This run uses the IHP SG13G2 PDK with a modified .lib file. The gates' delay, capacitance and power values were changed, so the results differ from those of the original IHP SG13G2. The other PDK files (.lef, .gds, wire RC) are unchanged.

$ cat src/rtl/dds_sweep_gen.sv
// Multi-waveform DDS core: phase accumulator, linear frequency sweep and a
// 3-stage waveform pipeline (sine from external sync ROM, square, triangle, sawtooth).
module dds_sweep_gen #(
    parameter int ACC_W = 32,
    parameter int PH_W  = 8,
    parameter int DA_W  = 8,
    parameter int DIV_W = 16
) (
    input  logic             DDS_CLK,
    input  logic             RST_N,
    input  logic             LOAD,
    input  logic [ACC_W-1:0] FREQW,
    input  logic [PH_W-1:0]  PHASEW,
    input  logic [1:0]       MODE,
    input  logic [PH_W-1:0]  DUTY,
    input  logic             SWEEP_EN,
    input  logic [ACC_W-1:0] FREQ_STOP,
    input  logic [ACC_W-1:0] SWEEP_STEP,
    input  logic [DIV_W-1:0] SWEEP_DIV,
    output logic [PH_W-1:0]  ROM_ADDR,
    input  logic [DA_W-1:0]  ROM_Q,
    output logic [DA_W-1:0]  DA_DB,
    output logic             DA_VALID,
    output logic             SYNC,
    output logic             PENDING,
    output logic             SWEEP_DONE,
    output logic [ACC_W-1:0] FREQ_CUR
);

    typedef enum logic [1:0] {IDLE, SWEEP, HOLD} sweep_state_t;

    sweep_state_t     state;

    logic [ACC_W-1:0] sh_freq;
    logic [PH_W-1:0]  sh_phase;
    logic [1:0]       sh_mode;
    logic [PH_W-1:0]  sh_duty;
    logic             sh_sweep_en;
    logic [ACC_W-1:0] sh_stop;
    logic [ACC_W-1:0] sh_step;
    logic [DIV_W-1:0] sh_div;

    logic [PH_W-1:0]  phase_act;
    logic [1:0]       mode_act;
    logic [PH_W-1:0]  duty_act;
    logic [ACC_W-1:0] stop_act;
    logic [ACC_W-1:0] step_act;
    logic [DIV_W-1:0] div_act;
    logic [DIV_W-1:0] div_cnt;

    logic [ACC_W-1:0] acc;
    logic [ACC_W:0]   acc_sum;
    logic [ACC_W:0]   sweep_sum;
    logic             carry;
    logic             apply;
    logic             start_hold;

    logic [1:0]       mode_s1;
    logic [PH_W-1:0]  duty_s1;
    logic [PH_W-1:0]  p_s2;
    logic [1:0]       mode_s2;
    logic [PH_W-1:0]  duty_s2;
    logic [2:0]       valid_sr;
    logic [PH_W-1:0]  tri_ph;
    logic [DA_W-1:0]  wave;

    function automatic logic [DA_W-1:0] left_align(input logic [PH_W-1:0] v);
        logic [PH_W+DA_W-1:0] wide;
        wide = {v, {DA_W{1'b0}}};
        return wide[PH_W+DA_W-1 -: DA_W];
    endfunction

    // The carry of the wrapping add is also the phase-continuous apply point.
    assign acc_sum    = {1'b0, acc} + {1'b0, FREQ_CUR};
    assign carry      = acc_sum[ACC_W];
    assign apply      = PENDING && (carry || (FREQ_CUR == '0));
    assign sweep_sum  = {1'b0, FREQ_CUR} + {1'b0, step_act};
    assign start_hold = sh_sweep_en && ((sh_stop <= sh_freq) || (sh_step == '0));
    assign DA_VALID   = valid_sr[2];

    always_ff @(posedge DDS_CLK or negedge RST_N) begin
        if (!RST_N) begin
            sh_freq     <= '0;
            sh_phase    <= '0;
            sh_mode     <= '0;
            sh_duty     <= '0;
            sh_sweep_en <= 1'b0;
            sh_stop     <= '0;
            sh_step     <= '0;
            sh_div      <= '0;
            PENDING     <= 1'b0;
        end else if (LOAD) begin
            sh_freq     <= FREQW;
            sh_phase    <= PHASEW;
            sh_mode     <= MODE;
            sh_duty     <= DUTY;
            sh_sweep_en <= SWEEP_EN;
            sh_stop     <= FREQ_STOP;
            sh_step     <= SWEEP_STEP;
            sh_div      <= SWEEP_DIV;
            PENDING     <= 1'b1;
        end else if (apply) begin
            PENDING     <= 1'b0;
        end
    end

    always_ff @(posedge DDS_CLK or negedge RST_N) begin
        if (!RST_N) begin
            acc  <= '0;
            SYNC <= 1'b0;
        end else begin
            acc  <= acc_sum[ACC_W-1:0];
            SYNC <= carry;
        end
    end

    // Apply has priority over a sweep step landing on the same edge.
    always_ff @(posedge DDS_CLK or negedge RST_N) begin
        if (!RST_N) begin
            state      <= IDLE;
            FREQ_CUR   <= '0;
            phase_act  <= '0;
            mode_act   <= '0;
            duty_act   <= '0;
            stop_act   <= '0;
            step_act   <= '0;
            div_act    <= '0;
            div_cnt    <= '0;
            SWEEP_DONE <= 1'b0;
        end else begin
            SWEEP_DONE <= 1'b0;
            if (apply) begin
                FREQ_CUR  <= sh_freq;
                phase_act <= sh_phase;
                mode_act  <= sh_mode;
                duty_act  <= sh_duty;
                stop_act  <= sh_stop;
                step_act  <= sh_step;
                div_act   <= sh_div;
                div_cnt   <= '0;
                if (!sh_sweep_en) begin
                    state <= IDLE;
                end else if (start_hold) begin
                    state      <= HOLD;
                    SWEEP_DONE <= 1'b1;
                end else begin
                    state <= SWEEP;
                end
            end else if (state == SWEEP) begin
                if (div_cnt == div_act) begin
                    div_cnt <= '0;
                    if (sweep_sum >= {1'b0, stop_act}) begin
                        FREQ_CUR   <= stop_act;
                        state      <= HOLD;
                        SWEEP_DONE <= 1'b1;
                    end else begin
                        FREQ_CUR <= sweep_sum[ACC_W-1:0];
                    end
                end else begin
                    div_cnt <= div_cnt + DIV_W'(1);
                end
            end
        end
    end

    always_comb begin
        tri_ph = {p_s2[PH_W-2:0], 1'b0};
        if (p_s2[PH_W-1]) begin
            tri_ph = ~tri_ph;
        end
        wave = '0;
        case (mode_s2)
            2'd0:    wave = ROM_Q;
            2'd1:    wave = (p_s2 < duty_s2) ? '1 : '0;
            2'd2:    wave = left_align(tri_ph);
            default: wave = left_align(p_s2);
        endcase
    end

    // Mode and duty ride alongside the phase so a sample never mixes configurations.
    always_ff @(posedge DDS_CLK or negedge RST_N) begin
        if (!RST_N) begin
            ROM_ADDR <= '0;
            mode_s1  <= '0;
            duty_s1  <= '0;
            p_s2     <= '0;
            mode_s2  <= '0;
            duty_s2  <= '0;
            DA_DB    <= '0;
            valid_sr <= '0;
        end else begin
            ROM_ADDR <= acc[ACC_W-1 -: PH_W] + phase_act;
            mode_s1  <= mode_act;
            duty_s1  <= duty_act;
            p_s2     <= ROM_ADDR;
            mode_s2  <= mode_s1;
            duty_s2  <= duty_s1;
            DA_DB    <= wave;
            valid_sr <= {valid_sr[1:0], 1'b1};
        end
    end

endmodule

$ cat config.mk
export PLATFORM = ihp-sg13g2
export DESIGN_NAME = dds_sweep_gen
export DESIGN_NICKNAME = d
export VERILOG_FILES = /design/src/rtl/dds_sweep_gen.sv
export SDC_FILE = /design/constraint.sdc
export NUM_CORES = 1
export LEC_CHECK = 0
export ABC_AREA = 1
export BUFFER_PORTS_ARGS = -buffer_cell sg13g2_buf_2
export CORE_AREA = 20 20 320 442
export CTS_CLUSTER_DIAMETER = 150
export DETAILED_ROUTE_END_ITERATION = 6
export DIE_AREA = 0 0 340 462
export GPL_ROUTABILITY_DRIVEN = 0
export GPL_TIMING_DRIVEN = 1
export LIB_FILES = /design/modified/sg13g2_stdcell_typ_1p20V_25C.lib
export PLACE_DENSITY = 0.5
export SLEW_MARGIN = 10
export SYNTH_ARGS = -nofsm -noshare
export SYNTH_HDL_FRONTEND = slang
export SYNTH_SLANG_ARGS = --single-unit
$ cat constraint.sdc
create_clock -name DDS_CLK -period 5.68 [get_ports DDS_CLK]
set_input_delay 1.136 -clock DDS_CLK [delete_from_list [all_inputs] [get_ports DDS_CLK]]
set_output_delay 1.136 -clock DDS_CLK [all_outputs]
set_load 0.01 [all_outputs]
$ cat ihp-sg13g2_excerpts/config.mk
# Some lines of ihp-sg13g2/config.mk
# A value set with ?= is a default, which the design's own settings replace.
export DONT_USE_CELLS += \
sg13g2_lgcp_1 \
sg13g2_sighold \
sg13g2_slgcp_1 \
sg13g2_dfrbp_2
export IO_PLACER_V ?= Metal2
export IO_PLACER_H ?= Metal3
export CORE_MARGIN ?= 17.5
export PLACE_DENSITY ?= 0.65
export MIN_ROUTING_LAYER    ?= Metal2
export MAX_ROUTING_LAYER    ?= Metal5
$ cat ihp-sg13g2_excerpts/tech.lef
# Some lines of ihp-sg13g2/lef/sg13g2_tech.lef
LAYER Metal1
  TYPE ROUTING ;
  DIRECTION HORIZONTAL ;
  PITCH 0.42 ;
  WIDTH 0.16 ;
END Metal1
LAYER Metal2
  TYPE ROUTING ;
  DIRECTION VERTICAL ;
  PITCH 0.48 ;
  WIDTH 0.20 ;
END Metal2
LAYER Metal3
  TYPE ROUTING ;
  DIRECTION HORIZONTAL ;
  PITCH 0.42 ;
  WIDTH 0.20 ;
END Metal3
LAYER Metal4
  TYPE ROUTING ;
  DIRECTION VERTICAL ;
  PITCH 0.48 ;
  WIDTH 0.20 ;
END Metal4
LAYER Metal5
  TYPE ROUTING ;
  DIRECTION HORIZONTAL ;
  PITCH 0.42 ;
  WIDTH 0.20 ;
END Metal5
# Some lines of ihp-sg13g2/lef/sg13g2_stdcell.lef
SITE CoreSite
  CLASS CORE ;
  SIZE 0.48 BY 3.78 ;
END CoreSite
$ cat ihp-sg13g2_excerpts/setRC.tcl
# Some lines of ihp-sg13g2/setRC.tcl
# kohm/um and pF/um, for estimates until the routed wires are extracted.
set_layer_rc -layer Metal2 -resistance 2.53519E-03 -capacitance 1.69121E-04
set_layer_rc -layer Metal3 -resistance 1.54329E-03 -capacitance 1.82832E-04
set_layer_rc -layer Metal4 -resistance 6.31424E-04 -capacitance 1.66454E-04
set_layer_rc -layer Metal5 -resistance 6.84051E-04 -capacitance 8.57431E-05
set_wire_rc -signal -resistance 2.07259E-03 -capacitance 1.73072E-04
set_wire_rc -clock -resistance 2.48603E-03 -capacitance 1.44812E-04
$ cat ihp-sg13g2_excerpts/modified/cells.lib
/* Modified .lib (not the original IHP SG13G2 values) */
/* An excerpt, not the whole library; the values are the modified ones that the flow read. It holds,
   for a selection of cell families, the type with the most instances after synthesis of run 1. It
   also covers part of the worst setup path after layout of run 1. Delay tables are given for some
   arcs of that path, cut to the rows and columns near its slews and loads. Of an arc's conditions,
   only those that set its delay on the path are kept. Further tables are examples, with their first
   few index points only. Other cells, attributes and tables are omitted. */
/* /design/modified/sg13g2_stdcell_typ_1p20V_25C.lib (modified) */
library (sg13g2_stdcell_typ_1p20V_25C) {
  delay_model : table_lookup;
  capacitive_load_unit (1,pf);
  leakage_power_unit : "1pW";
  time_unit : "1ns";
  voltage_unit : "1V";
  input_threshold_pct_fall : 50;
  input_threshold_pct_rise : 50;
  nom_voltage : 1.2;
  output_threshold_pct_fall : 50;
  output_threshold_pct_rise : 50;
  slew_lower_threshold_pct_fall : 20;
  slew_lower_threshold_pct_rise : 20;
  slew_upper_threshold_pct_fall : 80;
  slew_upper_threshold_pct_rise : 80;
  power_lut_template (POWER_7x7ds1) {
    variable_1 : input_transition_time;
    variable_2 : total_output_net_capacitance;
  }
  lu_table_template (TIMING_DELAY_7x7ds1) {
    variable_1 : input_net_transition;
    variable_2 : total_output_net_capacitance;
  }
  power_lut_template (passive_POWER_7x1ds1) {
    variable_1 : input_transition_time;
  }
  cell (sg13g2_a21oi_1) {
    area : 9.072;
    cell_leakage_power : 56.0937;
    pin (Y) {
      direction : "output";
      function : "!((A1*A2)+B1)";
      timing () {
        related_pin : "B1";
        timing_sense : negative_unate;
        timing_type : combinational;
        when : "(A1 * !A2)";
        cell_rise (TIMING_DELAY_7x7ds1) {
          index_1 ("0.0186, 0.0966, 0.174");
          index_2 ("0.001, 0.0234");
          values ( \
            "0.0292062, 0.117402", \
            "0.047173, 0.140659", \
            "0.0581214, 0.162837" \
          );
        }
      }
      internal_power () {
        related_pin : "B1";
        rise_power (POWER_7x7ds1) {
          index_1 ("0.0186, 0.0966, 0.174");
          index_2 ("0.001, 0.0234, 0.039");
          values ( \
            "0.00235911, 0.00282981, 0.00278639", \
            "0.00229658, 0.00256801, 0.00261854", \
            "0.00245858, 0.00248748, 0.00255008" \
          );
        }
      }
    }
    pin (A1) {
      direction : "input";
      capacitance : 0.002381;
      rise_capacitance : 0.00235888;
      fall_capacitance : 0.00240312;
    }
    pin (A2) {
      direction : "input";
      capacitance : 0.0024091;
      rise_capacitance : 0.0024457;
      fall_capacitance : 0.0023725;
    }
    pin (B1) {
      direction : "input";
      capacitance : 0.00227385;
      rise_capacitance : 0.00232955;
      fall_capacitance : 0.00221815;
    }
  }
  cell (sg13g2_and2_1) {
    area : 9.072;
    cell_leakage_power : 148.619;
    pin (X) {
      direction : "output";
      function : "(A*B)";
      timing () {
        related_pin : "A";
        timing_sense : positive_unate;
        timing_type : combinational;
        cell_rise (TIMING_DELAY_7x7ds1) {
          index_1 ("0.0186, 0.0966, 0.174");
          index_2 ("0.001, 0.0234");
          values ( \
            "0.0755791, 0.153993", \
            "0.112275, 0.191799", \
            "0.136357, 0.216822" \
          );
        }
      }
    }
    pin (A) {
      direction : "input";
      capacitance : 0.00266969;
      rise_capacitance : 0.00267159;
      fall_capacitance : 0.00266778;
    }
    pin (B) {
      direction : "input";
      capacitance : 0.00266293;
      rise_capacitance : 0.00271897;
      fall_capacitance : 0.00260688;
    }
  }
  cell (sg13g2_buf_1) {
    area : 7.2576;
    pin (X) {
      direction : "output";
      function : "A";
      timing () {
        related_pin : "A";
        timing_sense : positive_unate;
        timing_type : combinational;
        cell_rise (TIMING_DELAY_7x7ds1) {
          index_1 ("0.0966, 0.174, 0.3294, 0.6408");
          index_2 ("0.001, 0.0234, 0.039, 0.0648");
          values ( \
            "0.0796553, 0.143259, 0.18516, 0.254102", \
            "0.0996365, 0.163948, 0.205769, 0.274828", \
            "0.127592, 0.194596, 0.236339, 0.305085", \
            "0.165174, 0.239048, 0.280432, 0.349092" \
          );
        }
      }
    }
    pin (A) {
      direction : "input";
      capacitance : 0.00244446;
      rise_capacitance : 0.00247615;
      fall_capacitance : 0.00241277;
    }
  }
  cell (sg13g2_buf_8) {
    area : 23.5872;
    cell_leakage_power : 367.126;
    pin (X) {
      direction : "output";
      function : "A";
    }
    pin (A) {
      direction : "input";
      capacitance : 0.00925104;
      rise_capacitance : 0.00940556;
      fall_capacitance : 0.00909654;
    }
  }
  cell (sg13g2_dfrbpq_1) {
    area : 48.9888;
    cell_leakage_power : 546.252;
    pin (Q) {
      direction : "output";
      function : "IQ";
      timing () {
        related_pin : "CLK";
        timing_sense : non_unate;
        timing_type : rising_edge;
        cell_rise (TIMING_DELAY_7x7ds1) {
          index_1 ("0.0186, 0.0966");
          index_2 ("0.039, 0.0648");
          values ( \
            "0.283413, 0.360314", \
            "0.324353, 0.400871" \
          );
        }
      }
    }
    pin (CLK) {
      direction : "input";
      capacitance : 0.00229883;
      rise_capacitance : 0.00246456;
      fall_capacitance : 0.00210549;
      internal_power () {
        rise_power (passive_POWER_7x1ds1) {
          index_1 ("0.0186, 0.0966");
          values ( \
            "0.0129248, 0.0124728" \
          );
        }
      }
    }
    pin (D) {
      direction : "input";
      capacitance : 0.00117828;
      rise_capacitance : 0.00116991;
      fall_capacitance : 0.00118667;
    }
    pin (RESET_B) {
      direction : "input";
      capacitance : 0.00422193;
      rise_capacitance : 0.00423017;
      fall_capacitance : 0.00421506;
    }
    ff (IQ,IQN) {
      clear : "RESET_B'";
      clocked_on : "CLK";
      next_state : "D";
    }
  }
  cell (sg13g2_inv_1) {
    area : 5.4432;
    cell_leakage_power : 49.1425;
    pin (Y) {
      direction : "output";
      function : "!(A)";
      timing () {
        related_pin : "A";
        timing_sense : negative_unate;
        timing_type : combinational;
        cell_fall (TIMING_DELAY_7x7ds1) {
          index_1 ("0.174, 0.3294");
          index_2 ("0.001, 0.0234");
          values ( \
            "0.0438539, 0.132149", \
            "0.0556522, 0.176471" \
          );
        }
      }
    }
    pin (A) {
      direction : "input";
      capacitance : 0.00301082;
      rise_capacitance : 0.00306516;
      fall_capacitance : 0.0029565;
    }
  }
  cell (sg13g2_mux2_1) {
    area : 18.144;
    cell_leakage_power : 133.023;
    pin (X) {
      direction : "output";
      function : "(!S*A0)+(S*A1)";
      timing () {
        related_pin : "A0";
        timing_sense : positive_unate;
        timing_type : combinational;
        cell_rise (TIMING_DELAY_7x7ds1) {
          index_1 ("0.0186, 0.0966");
          index_2 ("0.001, 0.0234, 0.039");
          values ( \
            "0.0552114, 0.104564, 0.135585", \
            "0.0800298, 0.129615, 0.160704" \
          );
        }
      }
    }
    pin (A0) {
      direction : "input";
      capacitance : 0.00247469;
      rise_capacitance : 0.00251248;
      fall_capacitance : 0.00243689;
    }
    pin (A1) {
      direction : "input";
      capacitance : 0.0025673;
      rise_capacitance : 0.00260494;
      fall_capacitance : 0.00252966;
    }
    pin (S) {
      direction : "input";
      capacitance : 0.00449478;
      rise_capacitance : 0.00453597;
      fall_capacitance : 0.00445359;
    }
  }
  cell (sg13g2_nand2_1) {
    area : 7.2576;
    cell_leakage_power : 55.247;
    pin (Y) {
      direction : "output";
      function : "!(A*B)";
      timing () {
        related_pin : "A";
        timing_sense : negative_unate;
        timing_type : combinational;
        cell_rise (TIMING_DELAY_7x7ds1) {
          index_1 ("0.0186, 0.0966");
          index_2 ("0.001, 0.0234, 0.039");
          values ( \
            "0.0174929, 0.0668824, 0.100174", \
            "0.0336533, 0.099725, 0.134204" \
          );
        }
      }
    }
    pin (A) {
      direction : "input";
      capacitance : 0.0023376;
      rise_capacitance : 0.00237139;
      fall_capacitance : 0.00230382;
    }
    pin (B) {
      direction : "input";
      capacitance : 0.00241228;
      rise_capacitance : 0.00250778;
      fall_capacitance : 0.00231676;
    }
  }
  cell (sg13g2_nor2_1) {
    area : 7.2576;
    cell_leakage_power : 49.7541;
    pin (Y) {
      direction : "output";
      function : "!(A+B)";
      internal_power () {
        related_pin : "B";
        rise_power (POWER_7x7ds1) {
          index_1 ("0.0186, 0.0966, 0.174");
          index_2 ("0.001, 0.0234");
          values ( \
            "0.0025335, 0.00300736", \
            "0.00243888, 0.00272008", \
            "0.00261365, 0.00269499" \
          );
        }
      }
    }
    pin (A) {
      direction : "input";
      capacitance : 0.00297987;
      rise_capacitance : 0.00295194;
      fall_capacitance : 0.0030078;
    }
    pin (B) {
      direction : "input";
      capacitance : 0.00286068;
      rise_capacitance : 0.00293291;
      fall_capacitance : 0.00278843;
    }
  }
  cell (sg13g2_nor3_1) {
    area : 9.072;
    pin (Y) {
      direction : "output";
      function : "!(A+B+C)";
      timing () {
        related_pin : "C";
        timing_sense : negative_unate;
        timing_type : combinational;
        cell_fall (TIMING_DELAY_7x7ds1) {
          index_1 ("0.0186, 0.0966, 0.174");
          index_2 ("0.001, 0.0234");
          values ( \
            "0.0155117, 0.0476495", \
            "0.0308252, 0.0776379", \
            "0.0388767, 0.0999616" \
          );
        }
      }
    }
    pin (A) {
      direction : "input";
      capacitance : 0.00295076;
      rise_capacitance : 0.00291073;
      fall_capacitance : 0.00299078;
    }
    pin (B) {
      direction : "input";
      capacitance : 0.00296181;
      rise_capacitance : 0.0029524;
      fall_capacitance : 0.00297124;
    }
    pin (C) {
      direction : "input";
      capacitance : 0.00284078;
      rise_capacitance : 0.00291666;
      fall_capacitance : 0.00276491;
    }
  }
  cell (sg13g2_o21ai_1) {
    area : 9.072;
    cell_leakage_power : 97.5128;
    pin (Y) {
      direction : "output";
      function : "!((A1+A2)*B1)";
      timing () {
        related_pin : "A1";
        timing_sense : negative_unate;
        timing_type : combinational;
        cell_rise (TIMING_DELAY_7x7ds1) {
          index_1 ("0.0186, 0.0966, 0.174");
          index_2 ("0.001, 0.0234");
          values ( \
            "0.0581521, 0.194555", \
            "0.082953, 0.222748", \
            "0.0990791, 0.246876" \
          );
        }
      }
    }
    pin (A1) {
      direction : "input";
      capacitance : 0.00296696;
      rise_capacitance : 0.00304848;
      fall_capacitance : 0.00288545;
    }
    pin (A2) {
      direction : "input";
      capacitance : 0.00293973;
      rise_capacitance : 0.00310424;
      fall_capacitance : 0.00277522;
    }
    pin (B1) {
      direction : "input";
      capacitance : 0.00282447;
      rise_capacitance : 0.00290367;
      fall_capacitance : 0.00274528;
    }
  }
  cell (sg13g2_or2_1) {
    area : 9.072;
    cell_leakage_power : 85.0223;
    pin (X) {
      direction : "output";
      function : "(A+B)";
      timing () {
        related_pin : "A";
        timing_sense : positive_unate;
        timing_type : combinational;
        cell_rise (TIMING_DELAY_7x7ds1) {
          index_1 ("0.0186, 0.0966");
          index_2 ("0.001, 0.0234, 0.039");
          values ( \
            "0.0445297, 0.0966494, 0.130961", \
            "0.073889, 0.126422, 0.160776" \
          );
        }
      }
    }
    pin (A) {
      direction : "input";
      capacitance : 0.00212313;
      rise_capacitance : 0.002115;
      fall_capacitance : 0.00213124;
    }
    pin (B) {
      direction : "input";
      capacitance : 0.00197552;
      rise_capacitance : 0.00202011;
      fall_capacitance : 0.00193093;
    }
  }
  cell (sg13g2_tiehi) {
    area : 7.2576;
    cell_leakage_power : 38.3236;
    pin (L_HI) {
      direction : "output";
      function : "1";
    }
  }
  cell (sg13g2_xnor2_1) {
    area : 14.5152;
    cell_leakage_power : 188.924;
    pin (Y) {
      direction : "output";
      function : "!(A^B)";
      timing () {
        related_pin : "A";
        timing_sense : non_unate;
        timing_type : combinational;
        cell_rise (TIMING_DELAY_7x7ds1) {
          index_1 ("0.0186, 0.0966");
          index_2 ("0.001, 0.0234, 0.039");
          values ( \
            "0.0522203, 0.178958, 0.265293", \
            "0.0786603, 0.20984, 0.296524" \
          );
        }
      }
    }
    pin (A) {
      direction : "input";
      capacitance : 0.00528448;
      rise_capacitance : 0.00531568;
      fall_capacitance : 0.00525328;
    }
    pin (B) {
      direction : "input";
      capacitance : 0.00478301;
      rise_capacitance : 0.00480303;
      fall_capacitance : 0.00476299;
    }
  }
}
The following results are with the modified .lib, not the original.
* Use of the excerpt's cells after synthesis of run 1
** Instances and area
- nor2_1 :: number 456, total area 3309.5 sq um
- dfrbpq_1 :: number 361, total area 17685.0 sq um
- inv_1 :: number 306, total area 1665.6 sq um
- a21oi_1 :: number 279, total area 2531.1 sq um
- nand2_1 :: number 196, total area 1422.5 sq um
- mux2_1 :: number 54, total area 979.8 sq um
- buf_8 :: number 50, total area 1179.4 sq um
- o21ai_1 :: number 45, total area 408.2 sq um
- buf_1 :: number 35, total area 254.0 sq um
- nor3_1 :: number 34, total area 308.4 sq um
- xnor2_1 :: number 28, total area 406.4 sq um
- and2_1 :: number 7, total area 63.5 sq um
- or2_1 :: number 1, total area 9.1 sq um
- tiehi :: number 1, total area 7.3 sq um
- types not in the excerpt (21) :: number 490, total area 5828.0 sq um
- total :: number 2343, total area 36057.7 sq um

* Worst setup path after layout of run 1, arc by arc
Loads are pin plus wire capacitance. Wire resistance can move a delay away from a plain table lookup.
** Launch
- Path type :: flip-flop to flip-flop
- Clock arrival at the launching flip-flop :: 0.2710 ns
** Arcs
- dfrbpq_1 :: arc CLK to Q, edge in and out rise to rise, input wire delay 0.0000 ns, input transition 0.0239 ns, fanout 6, load capacitance 0.0466 pF, arc delay 0.3082 ns
- inv_1 :: arc A to Y, edge in and out rise to fall, input wire delay 0.0005 ns, input transition 0.2070 ns, fanout 2, load capacitance 0.0096 pF, arc delay 0.0828 ns
- nor2b_2 :: arc A to Y, edge in and out fall to rise, input wire delay 0.0001 ns, input transition 0.0596 ns, fanout 3, load capacitance 0.0180 pF, arc delay 0.0616 ns
- a21oi_2 :: arc A1 to Y, edge in and out rise to fall, input wire delay 0.0002 ns, input transition 0.0610 ns, fanout 2, load capacitance 0.0182 pF, arc delay 0.0598 ns
- nor2_2 :: arc B to Y, edge in and out fall to rise, input wire delay 0.0004 ns, input transition 0.0491 ns, fanout 2, load capacitance 0.0203 pF, arc delay 0.0663 ns
- nor3_1 :: arc C to Y, edge in and out rise to fall, input wire delay 0.0006 ns, input transition 0.0663 ns, fanout 2, load capacitance 0.0105 pF, arc delay 0.0422 ns
- nor3_2 :: arc C to Y, edge in and out fall to rise, input wire delay 0.0001 ns, input transition 0.0369 ns, fanout 2, load capacitance 0.0125 pF, arc delay 0.0678 ns
- nor2b_2 :: arc A to Y, edge in and out rise to fall, input wire delay 0.0001 ns, input transition 0.0727 ns, fanout 2, load capacitance 0.0106 pF, arc delay 0.0319 ns
- nor3_2 :: arc C to Y, edge in and out fall to rise, input wire delay 0.0001 ns, input transition 0.0216 ns, fanout 2, load capacitance 0.0092 pF, arc delay 0.0547 ns
- nor2b_1 :: arc A to Y, edge in and out rise to fall, input wire delay 0.0001 ns, input transition 0.0604 ns, fanout 2, load capacitance 0.0146 pF, arc delay 0.0472 ns
- nor3_2 :: arc C to Y, edge in and out fall to rise, input wire delay 0.0004 ns, input transition 0.0384 ns, fanout 2, load capacitance 0.0104 pF, arc delay 0.0619 ns
- nor2b_2 :: arc A to Y, edge in and out rise to fall, input wire delay 0.0001 ns, input transition 0.0650 ns, fanout 2, load capacitance 0.0101 pF, arc delay 0.0298 ns
- [19 not listed]
- nor2_2 :: arc B to Y, edge in and out rise to fall, input wire delay 0.0001 ns, input transition 0.0651 ns, fanout 2, load capacitance 0.0106 pF, arc delay 0.0312 ns
- nor3_2 :: arc C to Y, edge in and out fall to rise, input wire delay 0.0001 ns, input transition 0.0205 ns, fanout 1, load capacitance 0.0066 pF, arc delay 0.0469 ns
- nor2_2 :: arc B to Y, edge in and out rise to fall, input wire delay 0.0001 ns, input transition 0.0506 ns, fanout 3, load capacitance 0.0225 pF, arc delay 0.0402 ns
- a21oi_2 :: arc A1 to Y, edge in and out fall to rise, input wire delay 0.0006 ns, input transition 0.0314 ns, fanout 8, load capacitance 0.0433 pF, arc delay 0.1140 ns
- buf_1 :: arc A to X, edge in and out rise to rise, input wire delay 0.0005 ns, input transition 0.1317 ns, fanout 7, load capacitance 0.0305 pF, arc delay 0.1713 ns
- buf_1 :: arc A to X, edge in and out rise to rise, input wire delay 0.0007 ns, input transition 0.1252 ns, fanout 8, load capacitance 0.0434 pF, arc delay 0.2037 ns
- buf_1 :: arc A to X, edge in and out rise to rise, input wire delay 0.0014 ns, input transition 0.1745 ns, fanout 8, load capacitance 0.0400 pF, arc delay 0.2084 ns
- buf_1 :: arc A to X, edge in and out rise to rise, input wire delay 0.0004 ns, input transition 0.1618 ns, fanout 7, load capacitance 0.0358 pF, arc delay 0.1936 ns
- buf_1 :: arc A to X, edge in and out rise to rise, input wire delay 0.0008 ns, input transition 0.1459 ns, fanout 6, load capacitance 0.0326 pF, arc delay 0.1809 ns
- buf_1 :: arc A to X, edge in and out rise to rise, input wire delay 0.0003 ns, input transition 0.1335 ns, fanout 8, load capacitance 0.0270 pF, arc delay 0.1627 ns
- nor2_1 :: arc B to Y, edge in and out rise to fall, input wire delay 0.0001 ns, input transition 0.1119 ns, fanout 1, load capacitance 0.0031 pF, arc delay 0.0345 ns
- a21oi_1 :: arc B1 to Y, edge in and out fall to rise, input wire delay 0.0000 ns, input transition 0.0235 ns, fanout 1, load capacitance 0.0030 pF, arc delay 0.0384 ns
** At the end point
- Arrival :: 3.4238 ns
- Data required time :: 5.8246 ns
- Path slack :: 2.4008 ns

The following results are with the modified .lib, not the original.
==> impl_metrics.toml, run 1 <==
[run_status]
status = "finished, final reports clean"

[logic_synthesis]
yosysWarnings = 1
synthCells = 2343
synthesis.area_um2 = 36100
synth_top_area_cell = "dfrbpq_1"
yosysUniqueCellTypes = 35
synth.top_cell.area_share_pct = 49.0
syn_area_per_cell_um2 = 15.4
synth_nets = 2485
ys_top_cells_by_area = "dfrbpq_1 49%, nor2_1 9.2%, a21oi_1 7.0%, inv_1 4.6%, nand2_1 3.9%"
synth-seq-cells = 361
synth_ff_type = "dfrbpq_1"
seq_area_frac_synth_pct = 49.0

[cts]
cts.path.max_buffers = 3
cts_resized = 0
cts_tree = "done"
numCtsBuffers = 55
clock_latency_ns = 0.28
postCtsHoldBufs = 0
root_buffer = "buf_16"
clock_sinks = 361
h-tree-depth = 3
post-cts-setup-buffers = 0
path_clk_slew_ns = 0.02

[cells_and_area]
final_nets = 2784
area_delta_synth_final_pct = 9.77
stdcell_count = 2644
diodes = 0
drive_above_1_share_pct = 16.6
fin_util_pct = 31.8
final_common_cell = "nor2_1"
layout_common_cells = "456 x nor2_1, 361 x dfrbpq_1, 306 x inv_1"

[global_routing]
use_metal2_pct = 15.3
use_metal3_pct = 10.9
grt_pass1_vias = 16400
antenna_found_initial = 0
grt_pass1_wl_um = 119000
grtUsageTotal_pct = 6.50
grt_use_metal4_pct = 0.242
grt-ovfl-total = 0
busiest_layer = "Metal2"
grt_max_degree = 9

[detailed_routing]
drc = 0
drt_first_pass_iters = 5
finalWirelength_um = 78900
viasPerCell = 5.90
num_vias = 15600
ant_nets = 0
drtIter0Drc = 600
routedWlPerCell_um = 29.8

[critical_path]
crit_required_ns = 5.82
critPathMostFrequentCell = "nor2_2"
crit_fanout = 8
cp_data_arrival_time_ns = 3.42
ff2ff_path_depth = 42
cp_top_family = "simple AND/OR/NAND/NOR gates"
critPathSlowestCell = "dfrbpq_1"
crit_type = "reg2reg"
max_stage_delay_ns = 0.31
worst-path-stages = 42
cp-start-kind = "flop"
worstPathBufferInverterCount = 7
endpoint_kind = "flop"

[place]
placed_cells = 2585
dp_slack_ns = 2.39
hpwl_um = 65200
numPortBuffers = 193

[timing]
min_period_ns = 3.28
final_hold_viol_count = 0
max_freq_mhz = 305
drv_slew = 0
max_slew_margin_pct = 87.6
finalCritPeriodShare_pct = 57.7
grt_setup_unrepaired = "no"
drv_fanout = 0
setup_tns_ns = 0
finClkSkew_ns = 0.0138
max_slew.worst_pin.slew_ns = 0.311
fin_ws_ns = 2.40
finalSetupViolCount = 0

[floorplan]
die_y_um = 462
die-area_um2 = 157000
rows = 110
start_util_pct = 29.0
ios = 194
die_w_um = 340
tap_cells = 0
core-area_um2 = 125000

[power_and_ir_drop]
worst_ir_drop_vdd_v = 0.00694
leakagePower_nw = 3690
pwr_density_cell_nw_per_um2 = 318

[run]
drv_cap = 0

[min_path]
min_path_type = "reg2reg"
hold_depth = 0
kinds of logic (layout without fill, tap and decap cells):
logic type      count (synthesis)  count (layout)  share of synthesized area [%]
compound gates                399             399                           10.7
xor+xnor                       50              50                           2.01
buf+inv                       420             721                           10.3
flops                         361             361                           49.0
mux                            54              54                           2.72
other cells                     1               1                         0.0201
simple gates                 1058            1058                           25.2
metrics by stage:
step | cell area, µm² | hold WS, ns | total power [mW]
2_1_floorplan | 36100 | 0.196 | 9.93
3_5_place_dp | 37000 | 0.197 | 10.5
6_report | 39600 | 0.202 | 12.6
4_1_cts | 39600 | 0.189 | 12.7
5_1_grt | 39600 | 0.195 | 13.4
3_3_place_gp | 37000 | 0.197 | 10.5
path summary, 6_finish.rpt:
path	start	to	slack [ns]
hold / removal	duty_s1[4]$_DFF_PN0_	duty_s2[4]$_DFF_PN0_	0.20
max in group asynchronous	RST_N	FREQ_CUR[31]$_DFFE_PN0P_	3.24
min in group asynchronous	RST_N	sh_step[2]$_DFFE_PN0P_	1.17
setup reg to reg	FREQ_CUR[0]$_DFFE_PN0P_	step_act[3]$_DFFE_PN0P_	2.40
setup / recovery	FREQ_CUR[0]$_DFFE_PN0P_	step_act[3]$_DFFE_PN0P_	2.40
hold reg to reg	duty_s1[4]$_DFF_PN0_	duty_s2[4]$_DFF_PN0_	0.20
routing by layer:
layer | part of all wire, % | routed length, µm
Metal2 | 51 | 40200
Metal3 | 47 | 36700
Metal4 | 2.4 | 1910
Metal5 | 0.013 | 10
synth_stat cells, drive strengths merged (22+ instances only):
| master | instances |
|---|---|
| nand3 | 22 |
| xor2 | 22 |
| nor2b | 172 |
| buf | 108 |
| nand2b | 31 |
| a21oi | 304 |
| xnor2 | 28 |
| mux2 | 54 |
| dfrbpq | 361 |
| nand2 | 218 |
| nor2 | 499 |
| inv | 312 |
| nor3 | 69 |
| o21ai | 45 |
| a22oi | 44 |
flip-flops by register name, summed over array words and instances, names as in the netlist, 3 cells and up:
signal     flops
sh_step       32
acc           32
sh_duty        8
duty_act       8
duty_s2        8
div_cnt       16
sh_div        16
ROM_ADDR       8
sh_phase       8
step_act      32
stop_act      32
phase_act      8
FREQ_CUR      32
DA_DB          8
sh_stop       32
duty_s1        8
div_act       16
valid_sr       3
p_s2           8
sh_freq       32
power breakdown:
group | switching [mW] | internal [mW] | total (mW)
clock | 0.744 | 1.36 | 2.11
combinational | 2.56 | 2.11 | 4.67
sequential | 0.429 | 5.38 | 5.81
final cells by class:
cell class / count / area, µm²
multi-input combinational: 1561 / 14600
clock inverter: 1 / 10.9
tie: 1 / 7.26
inverter: 312 / 1750
clock buffer: 58 / 2600
sequential: 361 / 17700
timing repair buffer: 350 / 2890
fill: 8268 / 85000
(Power assumes the default switching activity.)
==> run 2, diff against run 1 <==
- ABC_AREA: 1 -> 0
- CORE_AREA: 20 20 320 442 -> 20 20 323 446
- DIE_AREA: 0 0 340 462 -> 0 0 343 466
- PLACE_DENSITY: 0.5 -> 0.51
- clock period: 5.68 -> 2.7 ns (I/O delays scaled with it)
The following results are with the modified .lib, not the original.
==> run 2 against run 1 <==
Against the previous run: clock power increased by 110%; combinational power increased by 140%; synthesized cell count decreased by 8.2%; global-route usage increased by 0.35 points; critical path type unchanged.
==> impl_metrics.toml, run 2 <==
[min_path]
holdPathEnd = "duty_s2[2]$_DFF_PN0_"
min_from = "duty_s1[2]$_DFF_PN0_"
hold_depth = 0
min_path_type = "reg2reg"

[cts]
root_buffer = "buf_16"
clock_latency_ns = 0.29
numCtsBuffers = 55
postCtsHoldBufs = 0
cts_tree = "done"
clock_sinks = 361
cts.path.max_buffers = 3
path_clk_slew_ns = 0.03
h-tree-depth = 3

[cells_and_area]
diodes = 0
fillers = 8218
final_common_cell = "dfrbpq_1"
layout_common_cells = "355 x dfrbpq_1, 212 x buf_2, 209 x mux2_1"
seq_area_um2 = 17700
final_nets = 2556
postLayoutCellArea_um2 = 41100
area_delta_synth_final_pct = 11.7
drive_above_1_share_pct = 12.9
multi_input_area_um2 = 16600

[logic_synthesis]
synth_top_area_cell = "dfrbpq_1"
synth_nets = 2294
yosys-top-cells-count = "361 x dfrbpq_1, 209 x mux2_1, 191 x o21ai_1"
yosysUniqueCellTypes = 36
synth_ff_type = "dfrbpq_1"
synthesis.area_um2 = 36800
synth.top_cell.area_share_pct = 48.0
synthMuxAreaShare_pct = 10.3
synthCells = 2152
synth_comb_area_leader = "simple AND/OR/NAND/NOR gates"
syn_area_per_cell_um2 = 17.1
synth-seq-cells = 361
yosysWarnings = 1
synth_compound_area_share_pct = 11.5
synth_xor_xnor_area_share_pct = 7.41
ys_top_cells_by_area = "dfrbpq_1 48%, mux2_1 10%, o21ai_1 4.7%, xnor2_1 4.6%, nand2_1 3.7%"
yosys.area_share.simple_pct = 15.7
synth.most_common_cell = "dfrbpq_1"
seq_area_frac_synth_pct = 48.0

[critical_path]
r2r-end = "FREQ_CUR[10]$_DFFE_PN0P_"
crit_fanout = 8
cp_data_arrival_time_ns = 2.62
timing.rr.start = "FREQ_CUR[14]$_DFFE_PN0P_"
crit_type = "reg2reg"
crit_required_ns = 2.84
ff2ff_path_depth = 18
cp-start-kind = "flop"
endpoint_kind = "flop"
r2r_slack_ns = 0.22

[global_routing]
grt_pass1_wl_um = 126000
grt_max_degree = 9
grt-ovfl-total = 0
grt_pass1_vias = 16600
grtUsageTotal_pct = 6.85
antenna_found_initial = 0

[timing]
grt_setup_unrepaired = "no"
final_hold_viol_count = 0
setup_tns_ns = 0
max_slew_margin_pct = 84.3
finalCritPeriodShare_pct = 91.9
min_period_ns = 2.48
finClkSkew_ns = 0.0153
max_slew.worst_pin.slew_ns = 0.393
fin_ws_ns = 0.219
drv_slew = 0
max_freq_mhz = 403
drv_fanout = 0
finalSetupViolCount = 0

[detailed_routing]
num_vias = 15900
viasPerCell = 6.56
finalWirelength_um = 84400
drc = 0
routedWlPerCell_um = 34.9
drt_first_pass_iters = 4
ant_nets = 0
drtIter0Drc = 820

[floorplan]
ios = 194
die_w_um = 343
tap_cells = 0
die-area_um2 = 160000
rows = 111
die_y_um = 466
start_util_pct = 29.0
core-area_um2 = 127000

[place]
dp_slack_ns = 0.0719
numPortBuffers = 193
placed_area_um2 = 38400
hpwl_um = 68900

[run_status]
status = "finished, final reports clean"

[power_and_ir_drop]
leakagePower_nw = 3760
worst_ir_drop_vdd_v = 0.0124
finalPower_mw = 28.1
pwr_density_cell_nw_per_um2 = 684

[run]
drv_cap = 0
run 2: layer usage:
metal	GRT usage, %	vias to the layer above	wire, µm
Metal1	-	8137	-
Metal2	16.4	7429	43300
Metal3	11.4	291	39100
Metal4	0.151	0	2020
Metal5	0	-	0
run 2: cell type report:
type | count | share of cell area [%]
Clock buffer | 58 | 6.30
Sequential cell | 361 | 43.0
Tie cell | 1 | 0.0176
Inverter | 88 | 1.16
Clock inverter | 1 | 0.0265
Timing Repair Buffer | 429 | 9.19
Multi-Input combinational cell | 1478 | 40.3
run 2: where the power goes:
group / internal [mW] / total (mW) / switching [mW]
Combinational: 5.85 / 11.0 / 5.18
Clock: 2.86 / 4.44 / 1.58
Sequential: 11.5 / 12.7 / 1.16
Total: 20.2 / 28.1 / 7.92
run 2: how the worst max path moves through the flow:
stage                     cells past startpoint                        to                      from  slack [ns]
final                                        18  FREQ_CUR[10]$_DFFE_PN0P_  FREQ_CUR[14]$_DFFE_PN0P_        0.22
after global routing                         20  FREQ_CUR[25]$_DFFE_PN0P_  FREQ_CUR[16]$_DFFE_PN0P_       0.002
after CTS                                    19  FREQ_CUR[25]$_DFFE_PN0P_  FREQ_CUR[15]$_DFFE_PN0P_        0.06
after detailed placement                     19  FREQ_CUR[25]$_DFFE_PN0P_  FREQ_CUR[15]$_DFFE_PN0P_        0.07
after global placement                       15   duty_act[1]$_DFFE_PN0P_  FREQ_CUR[15]$_DFFE_PN0P_        0.16
after floorplan                              26   FREQ_CUR[2]$_DFFE_PN0P_   FREQ_CUR[4]$_DFFE_PN0P_        0.28
run 2: cells by family after synthesis:
group	count (synthesis)
other	1
AO/OA/AOI/OAI	416
XOR/XNOR	188
multiplexers	209
AND/OR/NAND/NOR	665
flip-flops	361
buffers and inverters	312
run 2: critical path: stages (launching register included):
cell	delay (ns)
dfrbpq_2	0.27
buf_2	0.17
and2_1	0.19
nor4_2	0.05
o21ai_1	0.12
a21o_1	0.12
and2_1	0.11
a21oi_2	0.08
a221oi_1	0.15
o21ai_1	0.10
and3_1	0.14
xnor2_1	0.12
a221oi_1	0.17
a21oi_2	0.07
nor2_2	0.10
buf_8	0.12
buf_1	0.09
mux2_1	0.11
o21ai_1	0.06
run 2: stage by stage:
stage | std cells | hold slack (ns) | util, %
5_1_grt | 2416 | 0.202 | 32.4
3_5_place_dp | 2353 | 0.197 | 30.3
6_report | 2416 | 0.200 | 32.4
2_1_floorplan | 2152 | 0.196 | -
4_1_cts | 2412 | 0.198 | 32.4
3_3_place_gp | 2352 | 0.198 | 30.3
run 2: repair_timing:
action,CTS,global route
endpoints found under the setup margin,0,117
setup buffers,0,4
resized for setup,0,10
hold endpoints to repair,0,0
==> run 3, diff against run 2 <==
- RECOVER_POWER: not set -> 100
- SLEW_MARGIN: 10 -> 40
The following results are with the modified .lib, not the original.
==> run 3 against run 2 <==
Against the previous run: clock skew barely moved; sequential share of layout area rose by 0.20 points; die area did not move; final area fell by 0.45%; clock-buffer cell count did not move; largest power group unchanged; non-clock buffer count did not move; via count barely moved; fmax fell by 0.74%; clock power barely moved; utilization fell by 0.15 points; critical path type unchanged; first-iteration DRC count fell by 11%.
==> impl_metrics.toml, run 3 (same netlist as run 2, synthesis figures left out) <==
[place]
hpwl_um = 68900
placed_cells = 2353
dp_slack_ns = 0.0719
numPortBuffers = 193
placed_area_um2 = 38400

[floorplan]
die-area_um2 = 160000
core-area_um2 = 127000
die_w_um = 343
tap_cells = 0
die_y_um = 466
ios = 194
start_util_pct = 29.0
rows = 111

[power_and_ir_drop]
clkPwrFrac_pct = 15.9
sw_frac_of_total_pct = 28.2
pwr_density_cell_nw_per_um2 = 683
finalPower_mw = 28.0
worst_ir_drop_vdd_v = 0.0124
pwr-share-comb_pct = 38.8
power_switching_mw = 7.89
leakagePower_nw = 3760
intPower_mw = 20.1
sequentialPowerShare_pct = 45.3

[timing]
finClkSkew_ns = 0.0150
max_freq_mhz = 400
min_period_ns = 2.50
whs_ns = 0.200
grt_setup_unrepaired = "no"
drv_fanout = 0
max_slew.worst_pin.slew_ns = 0.371
setup_tns_ns = 0
finalCritPeriodShare_pct = 92.6
drv_slew = 0
max_slew_margin_pct = 85.2
fin_ws_ns = 0.201
finalSetupViolCount = 0
final_hold_viol_count = 0

[cells_and_area]
postLayoutCellArea_um2 = 40900
layout_common_cells = "355 x dfrbpq_1, 261 x buf_1, 209 x mux2_1"
final_nets = 2556
final_common_cell = "dfrbpq_1"
diodes = 0
fillers = 8234
area_delta_synth_final_pct = 11.1
fin_util_pct = 32.3
stdcell_count = 2416
drive_above_1_share_pct = 10.3

[detailed_routing]
drt_first_pass_iters = 4
routedWlPerCell_um = 34.9
num_vias = 15800
drc = 0
metal4WireLength_um = 1930
ant_nets = 0
metal3_length_um = 39200
viasPerCell = 6.56
drtIter0Drc = 733
finalWirelength_um = 84400
wl_metal2_um = 43300

[cts]
clock_latency_ns = 0.28
root_buffer = "buf_16"
h-tree-depth = 3
clock_sinks = 361
path_clk_slew_ns = 0.03
numCtsBuffers = 55
cts_tree = "done"
cts.path.max_buffers = 3

[global_routing]
grt_max_degree = 9
grt_pass1_wl_um = 126000
antenna_found_initial = 0
grt_pass1_vias = 16600
grt-ovfl-total = 0
grtUsageTotal_pct = 6.85

[critical_path]
cp-start-kind = "flop"
crit_required_ns = 2.84
crit_type = "reg2reg"
cp_data_arrival_time_ns = 2.64
endpoint_kind = "flop"
crit_fanout = 8

[run]
drv_cap = 0

[min_path]
min_path_type = "reg2reg"

[run_status]
status = "finished, final reports clean"
-- run 3: final timing paths --
kind | startpoint | endpoint | slack, ns | depth (start not counted)
worst max register to register | FREQ_CUR[14]$_DFFE_PN0P_ | FREQ_CUR[8]$_DFFE_PN0P_ | 0.20 | 19
max in group asynchronous | RST_N | stop_act[5]$_DFFE_PN0P_ | 1.06 | 5
worst max-delay path | FREQ_CUR[14]$_DFFE_PN0P_ | FREQ_CUR[8]$_DFFE_PN0P_ | 0.20 | 19
min in group asynchronous | RST_N | mode_s2[0]$_DFF_PN0_ | 0.85 | 2
worst min-delay path | duty_s1[2]$_DFF_PN0_ | duty_s2[2]$_DFF_PN0_ | 0.20 | 0
worst min register to register | duty_s1[2]$_DFF_PN0_ | duty_s2[2]$_DFF_PN0_ | 0.20 | 0
-- run 3: critical path, cell delays in order, from the launching register on --
cell      delay, ns
dfrbpq_2       0.27
buf_2          0.17
and2_1         0.19
nor4_2         0.05
o21ai_1        0.12
a21o_1         0.12
and2_1         0.11
a21oi_2        0.08
a21oi_2        0.06
a21o_2         0.05
nand4_1        0.11
and3_1         0.16
xnor2_1        0.12
a221oi_1       0.17
a21oi_2        0.07
nor2_2         0.10
buf_8          0.12
buf_2          0.10
mux2_1         0.12
o21ai_1        0.07
-- run 3: cell type report --
class / instances / area [µm²] / area share, %
tie: 1 / 7.26 / 0.0177
multi-input combinational: 1478 / 16600 / 40.5
sequential: 361 / 17700 / 43.2
timing repair buffer: 429 / 3590 / 8.78
clock buffer: 58 / 2590 / 6.33
clock inverter: 1 / 10.9 / 0.0266
inverter: 88 / 479 / 1.17
-- run 3: power by group through the flow --
| stage | registers (mW) | clock network [mW] | logic [mW] |
|---|---|---|---|
| 2_1_floorplan | 12.0 | 0 | 9.14 |
| 3_3_place_gp | 12.7 | 0 | 10.8 |
| 3_5_place_dp | 12.7 | 0 | 10.9 |
| 4_1_cts | 12.7 | 4.51 | 11.0 |
| 5_1_grt | 12.9 | 4.70 | 12.0 |
| 6_report | 12.7 | 4.44 | 10.9 |
-- run 3: metal layers --
| metal | GRT usage, % | vias to the layer above | part of all wire [%] |
|---|---|---|---|
| Metal5 | 0 | - | 0 |
| Metal4 | 0.151 | 0 | 2.3 |
| Metal3 | 11.4 | 281 | 46 |
| Metal2 | 16.4 | 7420 | 51 |
| Metal1 | - | 8145 | - |
-- run 3: what timing repair did --
action	CTS	global route
setup buffers	0	4
endpoints found under the hold margin	0	0
endpoints found under the setup margin	0	117
resized for setup	0	10
hold buffers	0	0
